## src/rtl/hazard_forward_unit.sv

```systemverilog
// -----------------------------------------------------------------------------
// hazard_forward_unit
//
// Purpose:
//   Data-hazard control for a 5-stage in-order pipeline. The unit shadows the
//   destination info of the EX and MEM stages. From that shadow state it
//   produces the EX-stage operand forwarding selects and the load-use stall.
//   It also keeps a saturating count of stall cycles.
//
// Forwarding select encoding (fwd_a / fwd_b):
//   2'd0 FORWARD_NONE : operand comes from the register file
//   2'd1 FORWARD_MEM  : operand comes from the EX/MEM result (newest producer)
//   2'd2 FORWARD_WB   : operand comes from the MEM/WB result
//
// Ports:
//   clk          in   clock; all state updates on the rising edge
//   reset        in   synchronous, active-high reset
//   id_valid     in   a real instruction is in ID
//   id_rs1/rs2   in   ID source register indices
//   id_use_rs1/2 in   ID instruction actually reads that source
//   id_rd        in   ID destination register index
//   id_wr        in   ID instruction writes a register
//   id_load      in   ID instruction is a load
//   ex_flush     in   taken branch resolved in EX; squashes IF and ID
//   stall        out  combinational load-use stall (hold PC/IFID, bubble EX)
//   fwd_a/fwd_b  out  registered operand selects for the instruction in EX
//   stall_count  out  saturating number of cycles with stall=1
// -----------------------------------------------------------------------------
module hazard_forward_unit #(
    parameter int REG_BITS = 3,
    parameter int CNT_BITS = 16
) (
    input  logic                clk,
    input  logic                reset,
    input  logic                id_valid,
    input  logic [REG_BITS-1:0] id_rs1,
    input  logic [REG_BITS-1:0] id_rs2,
    input  logic                id_use_rs1,
    input  logic                id_use_rs2,
    input  logic [REG_BITS-1:0] id_rd,
    input  logic                id_wr,
    input  logic                id_load,
    input  logic                ex_flush,
    output logic                stall,
    output logic [1:0]          fwd_a,
    output logic [1:0]          fwd_b,
    output logic [CNT_BITS-1:0] stall_count
);

    localparam logic [1:0] FORWARD_NONE = 2'd0;
    localparam logic [1:0] FORWARD_MEM  = 2'd1;
    localparam logic [1:0] FORWARD_WB   = 2'd2;

    // EX-stage shadow
    logic                ex_valid_q, ex_valid_d;
    logic [REG_BITS-1:0] ex_rd_q;
    logic                ex_wr_q;
    logic                ex_load_q;

    // MEM-stage shadow
    logic                mem_valid_q, mem_valid_d;
    logic [REG_BITS-1:0] mem_rd_q;
    logic                mem_wr_q;

    logic [1:0]          fwd_a_q, fwd_a_d;
    logic [1:0]          fwd_b_q, fwd_b_d;
    logic [CNT_BITS-1:0] stall_count_q, stall_count_d;

    logic                ex_take;
    logic                ld_dep;

    function automatic logic ex_hit(input logic [REG_BITS-1:0] s);
        return ex_valid_q & ex_wr_q & (ex_rd_q == s);
    endfunction

    function automatic logic mem_hit(input logic [REG_BITS-1:0] s);
        return mem_valid_q & mem_wr_q & (mem_rd_q == s);
    endfunction

    // The EX producer is younger than the MEM producer, so it wins ties.
    function automatic logic [1:0] fwd_sel(input logic use_s, input logic [REG_BITS-1:0] s);
        if (use_s && ex_hit(s)) begin
            return FORWARD_MEM;
        end else if (use_s && mem_hit(s)) begin
            return FORWARD_WB;
        end
        return FORWARD_NONE;
    endfunction

    function automatic logic [CNT_BITS-1:0] sat_inc(input logic [CNT_BITS-1:0] v);
        return (&v) ? v : v + {{(CNT_BITS-1){1'b0}}, 1'b1};
    endfunction

    // ---- ID stage: hazard detection and next EX/forwarding state ----
    always_comb begin
        ld_dep = ex_valid_q & ex_load_q & ex_wr_q &
                 ((id_use_rs1 & (ex_rd_q == id_rs1)) |
                  (id_use_rs2 & (ex_rd_q == id_rs2)));
        stall  = id_valid & ~ex_flush & ld_dep;

        // A stalled load consumer never enters EX while the load is there.
        // So a load result can only ever reach a consumer through FORWARD_WB.
        ex_take     = id_valid & ~stall & ~ex_flush;
        ex_valid_d  = ex_take;
        mem_valid_d = ex_valid_q;

        fwd_a_d = FORWARD_NONE;
        fwd_b_d = FORWARD_NONE;
        if (ex_take) begin
            fwd_a_d = fwd_sel(id_use_rs1, id_rs1);
            fwd_b_d = fwd_sel(id_use_rs2, id_rs2);
        end

        stall_count_d = stall ? sat_inc(stall_count_q) : stall_count_q;
    end

    // ---- ID/EX and EX/MEM boundary: control state (reset) ----
    always_ff @(posedge clk) begin
        if (reset) begin
            ex_valid_q    <= 1'b0;
            mem_valid_q   <= 1'b0;
            fwd_a_q       <= FORWARD_NONE;
            fwd_b_q       <= FORWARD_NONE;
            stall_count_q <= '0;
        end else begin
            ex_valid_q    <= ex_valid_d;
            mem_valid_q   <= mem_valid_d;
            fwd_a_q       <= fwd_a_d;
            fwd_b_q       <= fwd_b_d;
            stall_count_q <= stall_count_d;
        end
    end

    // ---- ID/EX and EX/MEM boundary: payload (qualified by the valids) ----
    always_ff @(posedge clk) begin
        ex_rd_q   <= id_rd;
        ex_wr_q   <= id_wr;
        ex_load_q <= id_load;
        mem_rd_q  <= ex_rd_q;
        mem_wr_q  <= ex_wr_q;
    end

    assign fwd_a       = fwd_a_q;
    assign fwd_b       = fwd_b_q;
    assign stall_count = stall_count_q;

endmodule

```

## config.mk

```make
export PLATFORM = ihp-sg13g2
export DESIGN_NAME = hazard_forward_unit
export DESIGN_NICKNAME = d
export VERILOG_FILES = /design/src/rtl/hazard_forward_unit.sv
export SDC_FILE = /design/constraint.sdc
export NUM_CORES = 1
export LEC_CHECK = 0
export ABC_AREA = 1
export ABC_CLOCK_PERIOD_IN_PS = 4200
export BUFFER_PORTS_ARGS = -buffer_cell sg13g2_buf_2
export CAP_MARGIN = 20
export CELL_PAD_IN_SITES_DETAIL_PLACEMENT = 2
export CELL_PAD_IN_SITES_GLOBAL_PLACEMENT = 2
export CORE_MARGIN = 22
export CORE_UTILIZATION = 32
export DETAILED_ROUTE_END_ITERATION = 6
export PLACE_DENSITY_LB_ADDON = 0.1
export SYNTH_ARGS = -nofsm -noshare
export SYNTH_HDL_FRONTEND = slang
export SYNTH_SLANG_ARGS = --single-unit
export TNS_END_PERCENT = 30
```

## constraint.sdc

```tcl
create_clock -name clk -period 4.2 [get_ports clk]
set_clock_uncertainty 0.2 [all_clocks]
set_input_delay 0.42 -clock clk [delete_from_list [all_inputs] [get_ports clk]]
set_output_delay 0.42 -clock clk [all_outputs]
set_load 0.05 [all_outputs]
```

======== Word-level counts from Yosys, hierarchy flattened ========
Index checks and enable logic that the tools add are counted.
word-level totals
  bits in registers ....................... 31
  input port bits ......................... 17
  output and inout port bits .............. 21
  logic and storage cells ................. 59
operators by class
  $add $sub $neg .......................... 1
  equality and inequality tests ........... 4
  multiplexer cells ....................... 10
  bitwise logic cells ..................... 22
  reductions and logical operators ........ 10
operators by type and width
  cell                   number
  $add 16x1->16 const B  1
  $reduce_and 16->1      1
  $and 1x1->1            15
  $eq 3x3->1             4
  $mux 1                 8
  $reduce_or 4->1        2
  $not 1->1              6
  $reduce_or 3->1        2
  $logic_and 1x1->1      4
  $mux 2                 2
  $reduce_and 2->1       1
  $or 1x1->1             1

======== Longest topological paths before layout ========
Gate-level depths: netlist (run 1).
  depth in word-level cells ............... 11
  gate-level depth with buffers ........... 12
  mapped depth without buffers ............ 12

======== Worst setup path after synthesis (run 1) ========
Ideal clock, no wire load.
  kind .................................... reg2reg
  start ................................... register stall_count_q[1], in the netlist stall_count[1]
  end ..................................... register stall_count_q[9], in the netlist stall_count[9]
  library setup time ...................... 0.121 ns
  arrival time ............................ 1.507 ns
  data required time ...................... 3.879 ns
  slack ................................... 2.372 ns
  stages on the path, launching flop included .. 13
  buffers on the path ..................... 2
  period minus slack after synthesis ...... 1.828 ns
  cells stage by stage .................... dfrbpq_1 nand2_2 nor3_2 nand4_1 nor3_2 nand3_1 nor3_2 nand3_1 buf_4 buf_8 nand3_1 nand2_1 nor2_1
on the way
  longest elaborated chain between the ends .. 3
  elaborated cells on any way between the ends .. 4
  classes of those cells .................. 1 x add/sub; 1 x bitwise; 2 x reduce/logical
ends and longest elaborated chain
  what                                                                   line  source
  start: declaration                                                     67    logic [CNT_BITS-1:0] stall_count_q, stall_count_d;
  start signal: assignment                                               130   stall_count_q <= stall_count_d;
  parallel branches: the longest is 3 deep, another holds $add 16x1->16  n/a
Parallel ways; which one is timed is not known.
A chain may end at the register's enable or synchronous reset.

======== Final worst setup path (run 1) ========
  start ................................... register stall_count_q[1], in the netlist stall_count[1]
  end ..................................... register stall_count_q[6], in the netlist stall_count[6]
The elaborated chain is that of the path after synthesis.

==> impl_results.md, run 1 <==
- Synth Warn #: 1
- Avg Synthesized Cell Area: 16.6 um2
- Pin count of the biggest net entering global routing: 9
- Max-fanout violation count: 0
- Clk sinks: 31
- Vias in the first global route: 1,409
- Number of setup violations in the final report: 0
- Placement row count: 24
- Power Density: 170 nW/um2
- Hold path cells: 0
- Post-synthesis sequential area ratio: 0.558
- Worst hold path class: flip-flop to flip-flop
- Die Span X: 136 um
- Vias per cell: 5.23
- Die Area: 18,500 um2
- CTS max path bufs: 2
- Pins over their slew limit: 0
- Root Buffer: buf_4
- Final hold vios: 0
- Synth Instances: 164
- Fin crit share: 0.519
- Worst slack, placed: 2020 ps
- Clock slew at reported path FFs: roughly 40 ps
- TritonCTS clock tree: built
- Core ar.: between 8000 and 9000 um2
- Worst R2R Path Depth: 12
- Fill cells: 586
- Iter 0 DRT Violations: between 40 and 50
- Syn Std Cell Area: roughly 2700 um2
- Cts repair resizes: 0
- RSZ-0062 raised after global routing: no
- DRC viols: 0
- #FFs+latches synth: 31
- Peak Freq: 459 MHz
- H-tree depth: 3
- Tap Count: 0
- Port bufs: 37
- Post-CTS setup buffers: 0
- WP data arrival: around 2100 ps
- Final antenna-violating net count: 0
- CP endpoint kind: flip-flop
- Hold Crit Endpoint: mem_wr_q
- Nets@finish: 260
- Worst flop-to-flop path endpoint: stall_count[6]
- DRT Wirelength: 6.11 mm
- LEAKAGE: about 310 nW
- R2r setup slk: 2020 ps
- Reg2Reg Launch Point: stall_count[1]
- Max cap viols: 0
- Setup tns final: 0 ps
- Post-DP HPWL: 4.86 mm
- GRT Residual Overflow: 0
- Io pins: 38
- Pwr Total: 0.577 mW
- Synth area leader: dfrbpq_1
- Die height: between 100 and 150 um
- Number of diodes: 0
- Hold Slack: 8.16 ps
- Wire per inst: 25.3 um
- CP required: 4090 ps
- Vias: 1,265
- Hold Path Origin: ex_wr_q
- Area Overhead vs Synth: 24.5%
- Final Critical Period: 2180 ps
- Synth top area share: 0.558
- Synth cell types: 22
- Worst slew margin: 0.921
- Initial antenna violation count: 0
- Share of cells above drive strength 1: 0.223
- Final GP Congestion: between 0.4 and 0.5
- Status: completed
- Actual slew at the worst max-slew pin: ~200 ps
- Largest fanout on the critical path: 8
- Total GRT Usage: 0.0496
- First-pass GRT wire length: 9.45 mm
- CP Class: flip-flop to flip-flop
- IR drop worst, VDD: 1.86 mV
- Nature of the critical path startpoint: flip-flop
- # hold bufs at CTS: 0
- Clock latency on the worst-skew pair: 220 ps
- DR pass1 iterations: 4
- Worst Slack Setup Final: 2020 ps
- Starting Density: 0.327
- Synth top area cells: dfrbpq_1 (56%), nand2_1 (7.5%), a21oi_1 (5.3%)
- CTS Buf Count: 9
==> flip-flops by register name, indices dropped and copies added, names as in the netlist <==
register,cells
ex_wr_q,1
mem_rd_q,3
stall_count,16
fwd_a,2
ex_rd_q,3
mem_wr_q,1
ex_load_q,1
mem_valid_q,1
ex_valid_q,1
fwd_b,2
==> synth_stat cells <==
| master | instances |
|---|---|
| inv_1 | 18 |
| buf_4 | 2 |
| dfrbpq_1 | 31 |
| nor2_1 | 14 |
| buf_8 | 1 |
| nand3_1 | 11 |
| nor3_1 | 3 |
| inv_2 | 2 |
| nor4_1 | 3 |
| xnor2_1 | 8 |
| nor2b_1 | 6 |
| o21ai_1 | 4 |
| tiehi | 1 |
| nand2b_2 | 1 |
| nand4_1 | 3 |
| nand2b_1 | 1 |
| nand2_2 | 2 |
| a21oi_1 | 16 |
| xor2_1 | 5 |
| nor3_2 | 3 |
| and3_1 | 1 |
| nand2_1 | 28 |
==> layout make-up <==
type                    instances  area [um2]  area share
repair buffers                 41         365       0.108
clock inverters                 1        5.44     0.00161
clock buffers                   9         131      0.0386
tie cells                      31         225      0.0665
inverters                      20         112      0.0332
multi-input cells             109        1030       0.304
flip-flops and latches         31        1520       0.449
==> power by group <==
part / switching, mW / internal (mW)
Combinational: 0.0125 / 0.00947
Clock: 0.0728 / 0.0789
Sequential: 0.00235 / 0.401
==> per-layer routing <==
metal,routed length (um),up-vias,GRT usage
Metal4,155,0,0.00236
Metal1,-,682,-
Metal5,0,-,0
Metal2,3430,564,0.132
Metal3,2530,19,0.0726
==> through the flow <==
stage | utilization | area (um2) | instances
5_1_grt | 0.407 | 3390 | 242
4_1_cts | 0.407 | 3390 | 242
2_1_floorplan | - | 2940 | 194
6_report | 0.407 | 3390 | 242
3_3_place_gp | 0.391 | 3250 | 232
3_5_place_dp | 0.391 | 3250 | 232
==> cell families (layout without fill, tap and decap cells) <==
family	count (synthesis)	after routing	synth area share
AOI/OAI and AO/OA	20	20	0.0667
xor gates and xnor gates	13	13	0.0694
buffers and inverters	23	71	0.0607
DFF	31	31	0.558
other	1	31	0.00267
and+or+nand+nor	76	76	0.242
==> worst max path at each step <==
stage / slack, ps / to / from
after detailed placement: 2020 / stall_count[6] / stall_count[1]
final: 2020 / stall_count[6] / stall_count[1]
after global routing: 1780 / stall_count[6] / stall_count[1]
after global placement: 2070 / stall / id_rs2[0]
after CTS: 2010 / stall_count[6] / stall_count[1]
after floorplan: 2370 / stall_count[9] / stall_count[1]
==> critical path: stages (launching register included) <==
cell and delay [ps]:
dfrbpq_1 230, nand2_2 110, nor3_2 130, nand4_1 180, nor3_2 140, nand3_1 190
nor3_2 140, nand3_1 190, buf_1 170, buf_1 170, nand2_1 80, nand2_1 60
a21oi_1 70
==> placed cells by master (no fill, tap or decap), types with 6 or more instances in the layout <==
master    instances
buf_2            37
dfrbpq_1         31
tiehi            31
nand2_1          28
inv_1            19
a21oi_1          16
nor2_1           14
nand3_1          11
buf_4             9
xnor2_1           8
nor2b_1           6
No activity file was read; power rests on OpenSTA's default activity.
==> run 2: changes to the inputs <==
ABC_AREA = 0   (was 1)
ABC_CLOCK_PERIOD_IN_PS = 2000   (was 4200)
clock period = 2 ns   (was 4.2 ns; I/O delays follow)
==> run 2 against run 1 <==
  * Global-route usage increased by 0.11 points
  * Clock power up 100%
  * Sequential power is 110% higher
  * Register-to-register slack lost 1800 ps
  * Count of clock-buffer cells in the layout unchanged
  * Design area grew 10%
==> impl_results.md, run 2 <==
- Core ar.: 8580 um2 (+3.1%)
- Die Area: 19,300 um2 (+4.2%)
- First-pass GRT wire length: 10.5 mm (+11%)
- RSZ-0062 raised after global routing: no
- Hold Crit Endpoint: mem_wr_q
- LEAKAGE: 311 nW (-0.20%)
- Placement row count: 24 (unchanged)
- Synth area leader: dfrbpq_1
- Die height: 139 um (+2.1%)
- CP endpoint kind: primary output
- Syn Std Cell Area: 2890 um2 (+6.2%)
- Most frequent cells in the layout: buf_2 (37), dfrbpq_1 (31), tiehi (31), nor2_1 (14)
- Final hold vios: 0 (unchanged)
- Largest fanout on the critical path: 6 (-2)
- Top cells by count, synth: dfrbpq_1 (31), nor2_1 (14), nand4_1 (12), xnor2_1 (12), nor2b_1 (10)
- Post-DP HPWL: 5.41 mm (+11%)
- Die Span X: 139 um (+2.1%)
- Reg2Reg Launch Point: stall_count[1]
- Number of setup violations in the final report: 0 (unchanged)
- Actual slew at the worst max-slew pin: 350 ps (+152 ps)
- Worst slack, placed: 260 ps (-1760 ps)
- Vias per cell: 5.51 (+5.4%)
- Peak Freq: around 550 MHz
- Io pins: 38 (unchanged)
- DRC viols: 0 (unchanged)
- Hold Slack: 32.4 ps (+24.3 ps)
- Nets@finish: 266 (+2.3%)
- #FFs+latches synth: 31 (unchanged)
- Initial antenna violation count: 0 (unchanged)
- Max-fanout violation count: 0 (unchanged)
- Clk sinks: 31 (unchanged)
- Worst slew margin: 0.860 (-0.0604)
- Starting Density: 0.337 (+0.00971)
- Avg Synthesized Cell Area: 18.1 um2 (+8.9%)
- Nature of the critical path startpoint: input port
- Synth Warn #: 1 (unchanged)
- CTS max path bufs: 2 (unchanged)
- Pins over their slew limit: 0 (unchanged)
- Area Overhead vs Synth: 28.9%
- CP Class: input port to primary output
- Worst Slack Setup Final: 186 ps (-1830 ps)
- Total GRT Usage: 0.0507 (+0.00106)
- Clock latency on the worst-skew pair: 220 ps (about the same)
- WP data arrival: 1410 ps (-660 ps)
- Power Density: 327 nW/um2 (+92%)
- TritonCTS clock tree: built
- Final GP Congestion: 0.506 (+1.6%)
- IR drop worst, VDD: 2.75 mV (+48%)
- Status: completed
- Synth top area cells: dfrbpq_1 (53%), xnor2_1 (6.0%), mux2_1 (5.0%)
- Final Critical Period: 1810 ps
- Hold path cells: 0 (unchanged)
- Port bufs: 37 (unchanged)
- Tap Count: 0 (unchanged)
- R2r setup slk: 250 ps (-1770 ps)
- Worst R2R Path Depth: 6 (-6)
- Worst flop-to-flop path endpoint: stall_count[9]
- Commonest non-fill, non-tap cell in the layout: buf_2
- Synth top area share: 0.526 (-0.0326)
- Wire per inst: 26.8 um (+6.1%)
- GRT Residual Overflow: 0 (unchanged)
- Hold Path Origin: ex_wr_q
- DR pass1 iterations: 4 (unchanged)
- Fin crit share: 0.907
- Most used DFF post-synth: dfrbpq_1
- Number of diodes: 0 (unchanged)
- Max FFs per register: 16 (unchanged)
- Max cap viols: 0 (unchanged)
- CTS Buf Count: 9 (unchanged)
- Cts repair resizes: 0 (unchanged)
- Root Buffer: buf_4
- Vias in the first global route: 1,594 (+13%)
- Worst hold path class: flip-flop to flip-flop
- Clock slew at reported path FFs: 30 ps (about the same)
- DRT Wirelength: 6.65 mm (+8.7%)
- Pin count of the biggest net entering global routing: 9 (unchanged)
- Final antenna-violating net count: 0 (unchanged)
- CP required: 1600 ps (-2490 ps)
- Post-synthesis sequential area ratio: 0.526 (-0.0326)
- H-tree depth: 3 (unchanged)
- Setup tns final: 0 ps (unchanged)
- Iter 0 DRT Violations: 53 (+18%)
- Share of cells above drive strength 1: 0.198 (-0.0256)
- Most frequent cell after synthesis: dfrbpq_1
- Synth cell types: 27 (+23%)
- Vias: 1,367 (+8.1%)
- Synth Instances: 160 (-2.4%)
[run 2: changes by cell type after synthesis, moves of 6 or more]
cell / before / now
nand2_1: 28 / 5
nand4_1: 3 / 12
mux2_1: 0 / 8
a21oi_1: 16 / 4
inv_1: 18 / 7
and2_1: 0 / 6
[run 2: power breakdown]
part	switching [mW]	internal, mW	total, mW
registers	0.00585	0.842	0.848
logic	0.0312	0.0303	0.0616
clock network	0.143	0.165	0.308
[run 2: what timing repair did]
| action | CTS | global route |
|---|---|---|
| setup buffers | 0 | 0 |
| hold endpoints to repair | 8 | 0 |
| hold buffers | 8 | 0 |
[run 2: per-stage QoR]
| step | total power [mW] | utilization | instance area [um2] | instances |
|---|---|---|---|---|
| floorplan | 0.885 | - | 3110 | 190 |
| global placement | 0.905 | 0.403 | 3460 | 230 |
| detailed placement | 0.908 | 0.403 | 3460 | 230 |
| CTS | 1.23 | 0.434 | 3720 | 248 |
| global route | 1.26 | 0.434 | 3720 | 248 |
| finish | 1.22 | 0.434 | 3720 | 248 |
[run 2: final cells by class]
| class | instances | area [um2] |
|---|---|---|
| flip-flops and latches | 31 | 1520 |
| fillers | 576 | 4860 |
| repair buffers | 52 | 517 |
| inverters | 7 | 38.1 |
| tie cells | 31 | 225 |
| multi-input cells | 117 | 1290 |
| clock inverters | 1 | 5.44 |
| clock buffers | 9 | 131 |
[run 2: worst max-delay path by stage]
| stage | from | end | slack [ps] |
|---|---|---|---|
| finish | id_use_rs2 | stall | 190 |
| global route | stall_count[1] | stall_count[9] | 60 |
| CTS | id_use_rs1 | stall | 170 |
| detailed placement | stall_count[2] | stall_count[9] | 260 |
| global placement | stall_count[1] | stall_count[9] | 340 |
| floorplan | stall_count[1] | stall_count[11] | 390 |
[run 2: worst max-delay path, cell delays in order]
cell and delay (ps):
dlygate4sd3_1 350, buf_2 80, and3_1 130, and4_1 210, o21ai_1 200, inv_1 80
buf_2 160
[run 2: kinds of logic after synthesis]
logic type | Yosys count | synth area share
xor gates and xnor gates | 12 | 0.0603
muxes | 8 | 0.0503
DFF | 31 | 0.526
AOI/OAI and AO/OA | 15 | 0.0559
buffers and inverters | 11 | 0.0258
and+or+nand+nor | 82 | 0.280
other | 1 | 0.00251
[run 2: routing by layer]
layer | vias up | track usage | part of all wire | wire length, um
Metal1 | 742 | - | - | -
Metal2 | 619 | 0.133 | 0.57 | 3820
Metal3 | 6 | 0.0765 | 0.42 | 2800
Metal4 | 0 | 0 | 0.0045 | 30
Metal5 | - | 0 | 0 | 0
==> run 3: changes to the inputs <==
--- a/config.mk
+++ b/config.mk
@@ -15,2 +15,3 @@
 export CORE_UTILIZATION = 32
+export CTS_CLUSTER_SIZE = 7
 export DETAILED_ROUTE_END_ITERATION = 6
==> constraint.sdc (replaced) <==
create_clock -name clk -period 2 [get_ports clk]
set_clock_uncertainty 0.2 [all_clocks]
set_input_delay 0 -clock clk [delete_from_list [all_inputs] [get_ports clk]]
set_output_delay 0 -clock clk [all_outputs]
set_load 0.05 [all_outputs]
==> run 3 against run 2 <==
  * Via count is 4.2% higher
  * Setup slack worse by 24 ps
  * Wire length is 3.7% higher
  * Die area stayed put
  * Hold slack worse by 5.7 ps
  * Register-to-register slack better by 40 ps
  * Critical path type is now input port to flip-flop
  * Critical endpoint is now fwd_a[1]
  * Largest power group unchanged
==> impl_results.md, run 3 (synthesis gave the netlist of run 2 again) <==
- Area Overhead vs Synth: 35.6%
- Die Area: 19,300 um2 (unchanged)
- Nature of the critical path startpoint: input port
- Pins over their slew limit: 0 (unchanged)
- Clock latency on the worst-skew pair: 230 ps (about the same)
- Hold Slack: 26.7 ps (-5.72 ps)
- Setup tns final: 0 ps (unchanged)
- Share of cells above drive strength 1: 0.193 (-0.00453)
- Most used cell, CP: dlygate4sd3_1
- Max FFs per register: 16 (unchanged)
- Final GP Congestion: 0.511 (+0.89%)
- Sw Share: 0.152 (+0.00453)
- Die height: 139 um (unchanged)
- LEAKAGE: 307 nW (-1.3%)
- Max-fanout violation count: 0 (unchanged)
- Commonest non-fill, non-tap cell in the layout: buf_2
- Final antenna-violating net count: 0 (unchanged)
- Clock slew at reported path FFs: 40 ps (about the same)
- Io pins: 38 (unchanged)
- Post-CTS setup buffers: 0 (unchanged)
- Placement row count: 24 (unchanged)
- CP Class: input port to flip-flop
- First-pass GRT wire length: 10.7 mm (+1.9%)
- Worst slew margin: 0.862 (+0.00125)
- Number of setup violations in the final report: 0 (unchanged)
- CP endpoint kind: flip-flop
- Register area: 1520 um2 (unchanged)
- Buf/Inv on CP: 4 (unchanged)
- Most frequent cells in the layout: buf_2 (37), dfrbpq_1 (31), tiehi (31), dlygate4sd3_1 (20), nor2_1 (14)
- CP top delay family: buffers and inverters
- Comb pwr share: 0.058 (+0.007)
- Slowest CP cell: dlygate4sd3_1
- Vias: 1,424 (+4.2%)
- CTS max path bufs: 2 (unchanged)
- Vias in the first global route: 1,635 (+2.6%)
- Number of diodes: 0 (unchanged)
- Sw power: 0.188 mW (+4.4%)
- Final hold vios: 0 (unchanged)
- DRT Wirelength: 6.89 mm (+3.7%)
- Initial antenna violation count: 0 (unchanged)
- Core ar.: 8580 um2 (unchanged)
- Fin crit share: 0.919 (+0.0122)
- Largest fanout on the critical path: 4 (-2)
- Worst R2R Path Depth: 6 (unchanged)
- WP data arrival: 1740 ps (+330 ps)
- Peak Freq: 544 MHz (-1.3%)
- Fill cells: 554 (-3.8%)
- Tap Count: 0 (unchanged)
- Iter 0 DRT Violations: 41 (-23%)
- Wire per inst: 26.6 um (-0.72%)
- TritonCTS clock tree: built
- Internal power: 1.05 mW (+0.77%)
- Final Critical Period: 1840 ps (+24.4 ps)
- Multi-input logic area: 1290 um2 (+0.42%)
- Placed Area: 3450 um2 (-0.21%)
- Root Buffer: buf_4
- Clk sinks: 31 (unchanged)
- Actual slew at the worst max-slew pin: 347 ps (-3.14 ps)
- H-tree depth: 3 (unchanged)
- Final instance area: 3920 um2 (+5.2%)
- Power Density: 315 nW/um2 (-3.7%)
- Hold path cells: 0 (unchanged)
- Clock power frac: 0.255 (+0.002)
- Port bufs: 37 (unchanged)
- Status: completed
- GRT Residual Overflow: 0 (unchanged)
- CP Depth: 8 (+1)
- Vias per cell: 5.50 (-0.25%)
- Metal4 routed wirelength: 93 um (+210%)
- Crit-path cells: dlygate4sd3_1, buf_2, nand2b_2, dlygate4sd3_1, nor2_1, nand4_1, nor3_1, dlygate4sd3_1
- CP peak stage delay: 400 ps (+50 ps)
- Nets@finish: 277 (+4.1%)
- Max cap viols: 0 (unchanged)
- RSZ-0062 raised after global routing: no
- Die Span X: 139 um (unchanged)
- Total GRT Usage: 0.0519 (+0.00125)
- Metal3 routed WL: 2.95 mm (+5.3%)
- Starting Density: 0.337 (unchanged)
- CP required: 1910 ps (+310 ps)
- DRC viols: 0 (unchanged)
- Metal2 WL: 3.85 mm (+0.89%)
- CTS Buf Count: 9 (unchanged)
- Worst hold path class: flip-flop to flip-flop
- Register share of total power: 0.687 (-0.009)
- Post-DP HPWL: 5.41 mm (about the same)
- DR pass1 iterations: 4 (unchanged)
- Pin count of the biggest net entering global routing: 9 (unchanged)
- IR drop worst, VDD: 1.97 mV (-28%)
==> run 3: worst paths after layout <==
kind / to / start / slack, ps
worst max-delay path: fwd_a[1] / ex_flush / 160
worst min-delay path: mem_wr_q / ex_wr_q / 30
worst max register to register: stall_count[9] / stall_count[1] / 290
worst min register to register: mem_wr_q / ex_wr_q / 30
==> run 3: final cells by class <==
type,instances,share of cell area
sequential,31,0.388
multi-input combinational,117,0.330
timing repair buffer,63,0.180
tie,31,0.0574
clock buffer,9,0.0333
inverter,7,0.00973
clock inverter,1,0.00139
==> run 3: worst reg2reg max path: cells and delay by family (launching register included) <==
family	cells	stage delay, ps
AOI/OAI and AO/OA	1	160
buffers and inverters	1	180
DFF	1	240
muxes	1	170
and+or+nand+nor	3	640
==> run 3: per-layer routing <==
layer | vias up | share of wire | track usage
Metal3 | 16 | 0.43 | 0.0794
Metal4 | 0 | 0.013 | 0
Metal2 | 647 | 0.56 | 0.135
Metal5 | - | 0 | 0
Metal1 | 761 | - | -
==> run 3: power by group through the flow <==
stage / logic [mW] / registers, mW / clock network (mW)
3_5_place_dp: 0.0497 / 0.857 / 0
5_1_grt: 0.0778 / 0.848 / 0.352
2_1_floorplan: 0.0300 / 0.855 / 0
6_report: 0.0712 / 0.848 / 0.315
3_3_place_gp: 0.0474 / 0.856 / 0
4_1_cts: 0.0666 / 0.848 / 0.327
==> run 3: timing repair <==
action                                  4_1_cts  5_1_grt
endpoints found under the setup margin        0        2
hold endpoints to repair                     15        2
gates resized for setup                       0        1
hold buffers                                 18        2
==> run 3: stage by stage <==
step	cells	util	worst slack, ps	power (mW)
6_report	259	0.457	162	1.23
5_1_grt	259	0.457	52.3	1.28
4_1_cts	257	0.452	64.4	1.24
3_5_place_dp	229	0.402	318	0.907
3_3_place_gp	229	0.402	362	0.903
2_1_floorplan	190	-	386	0.885
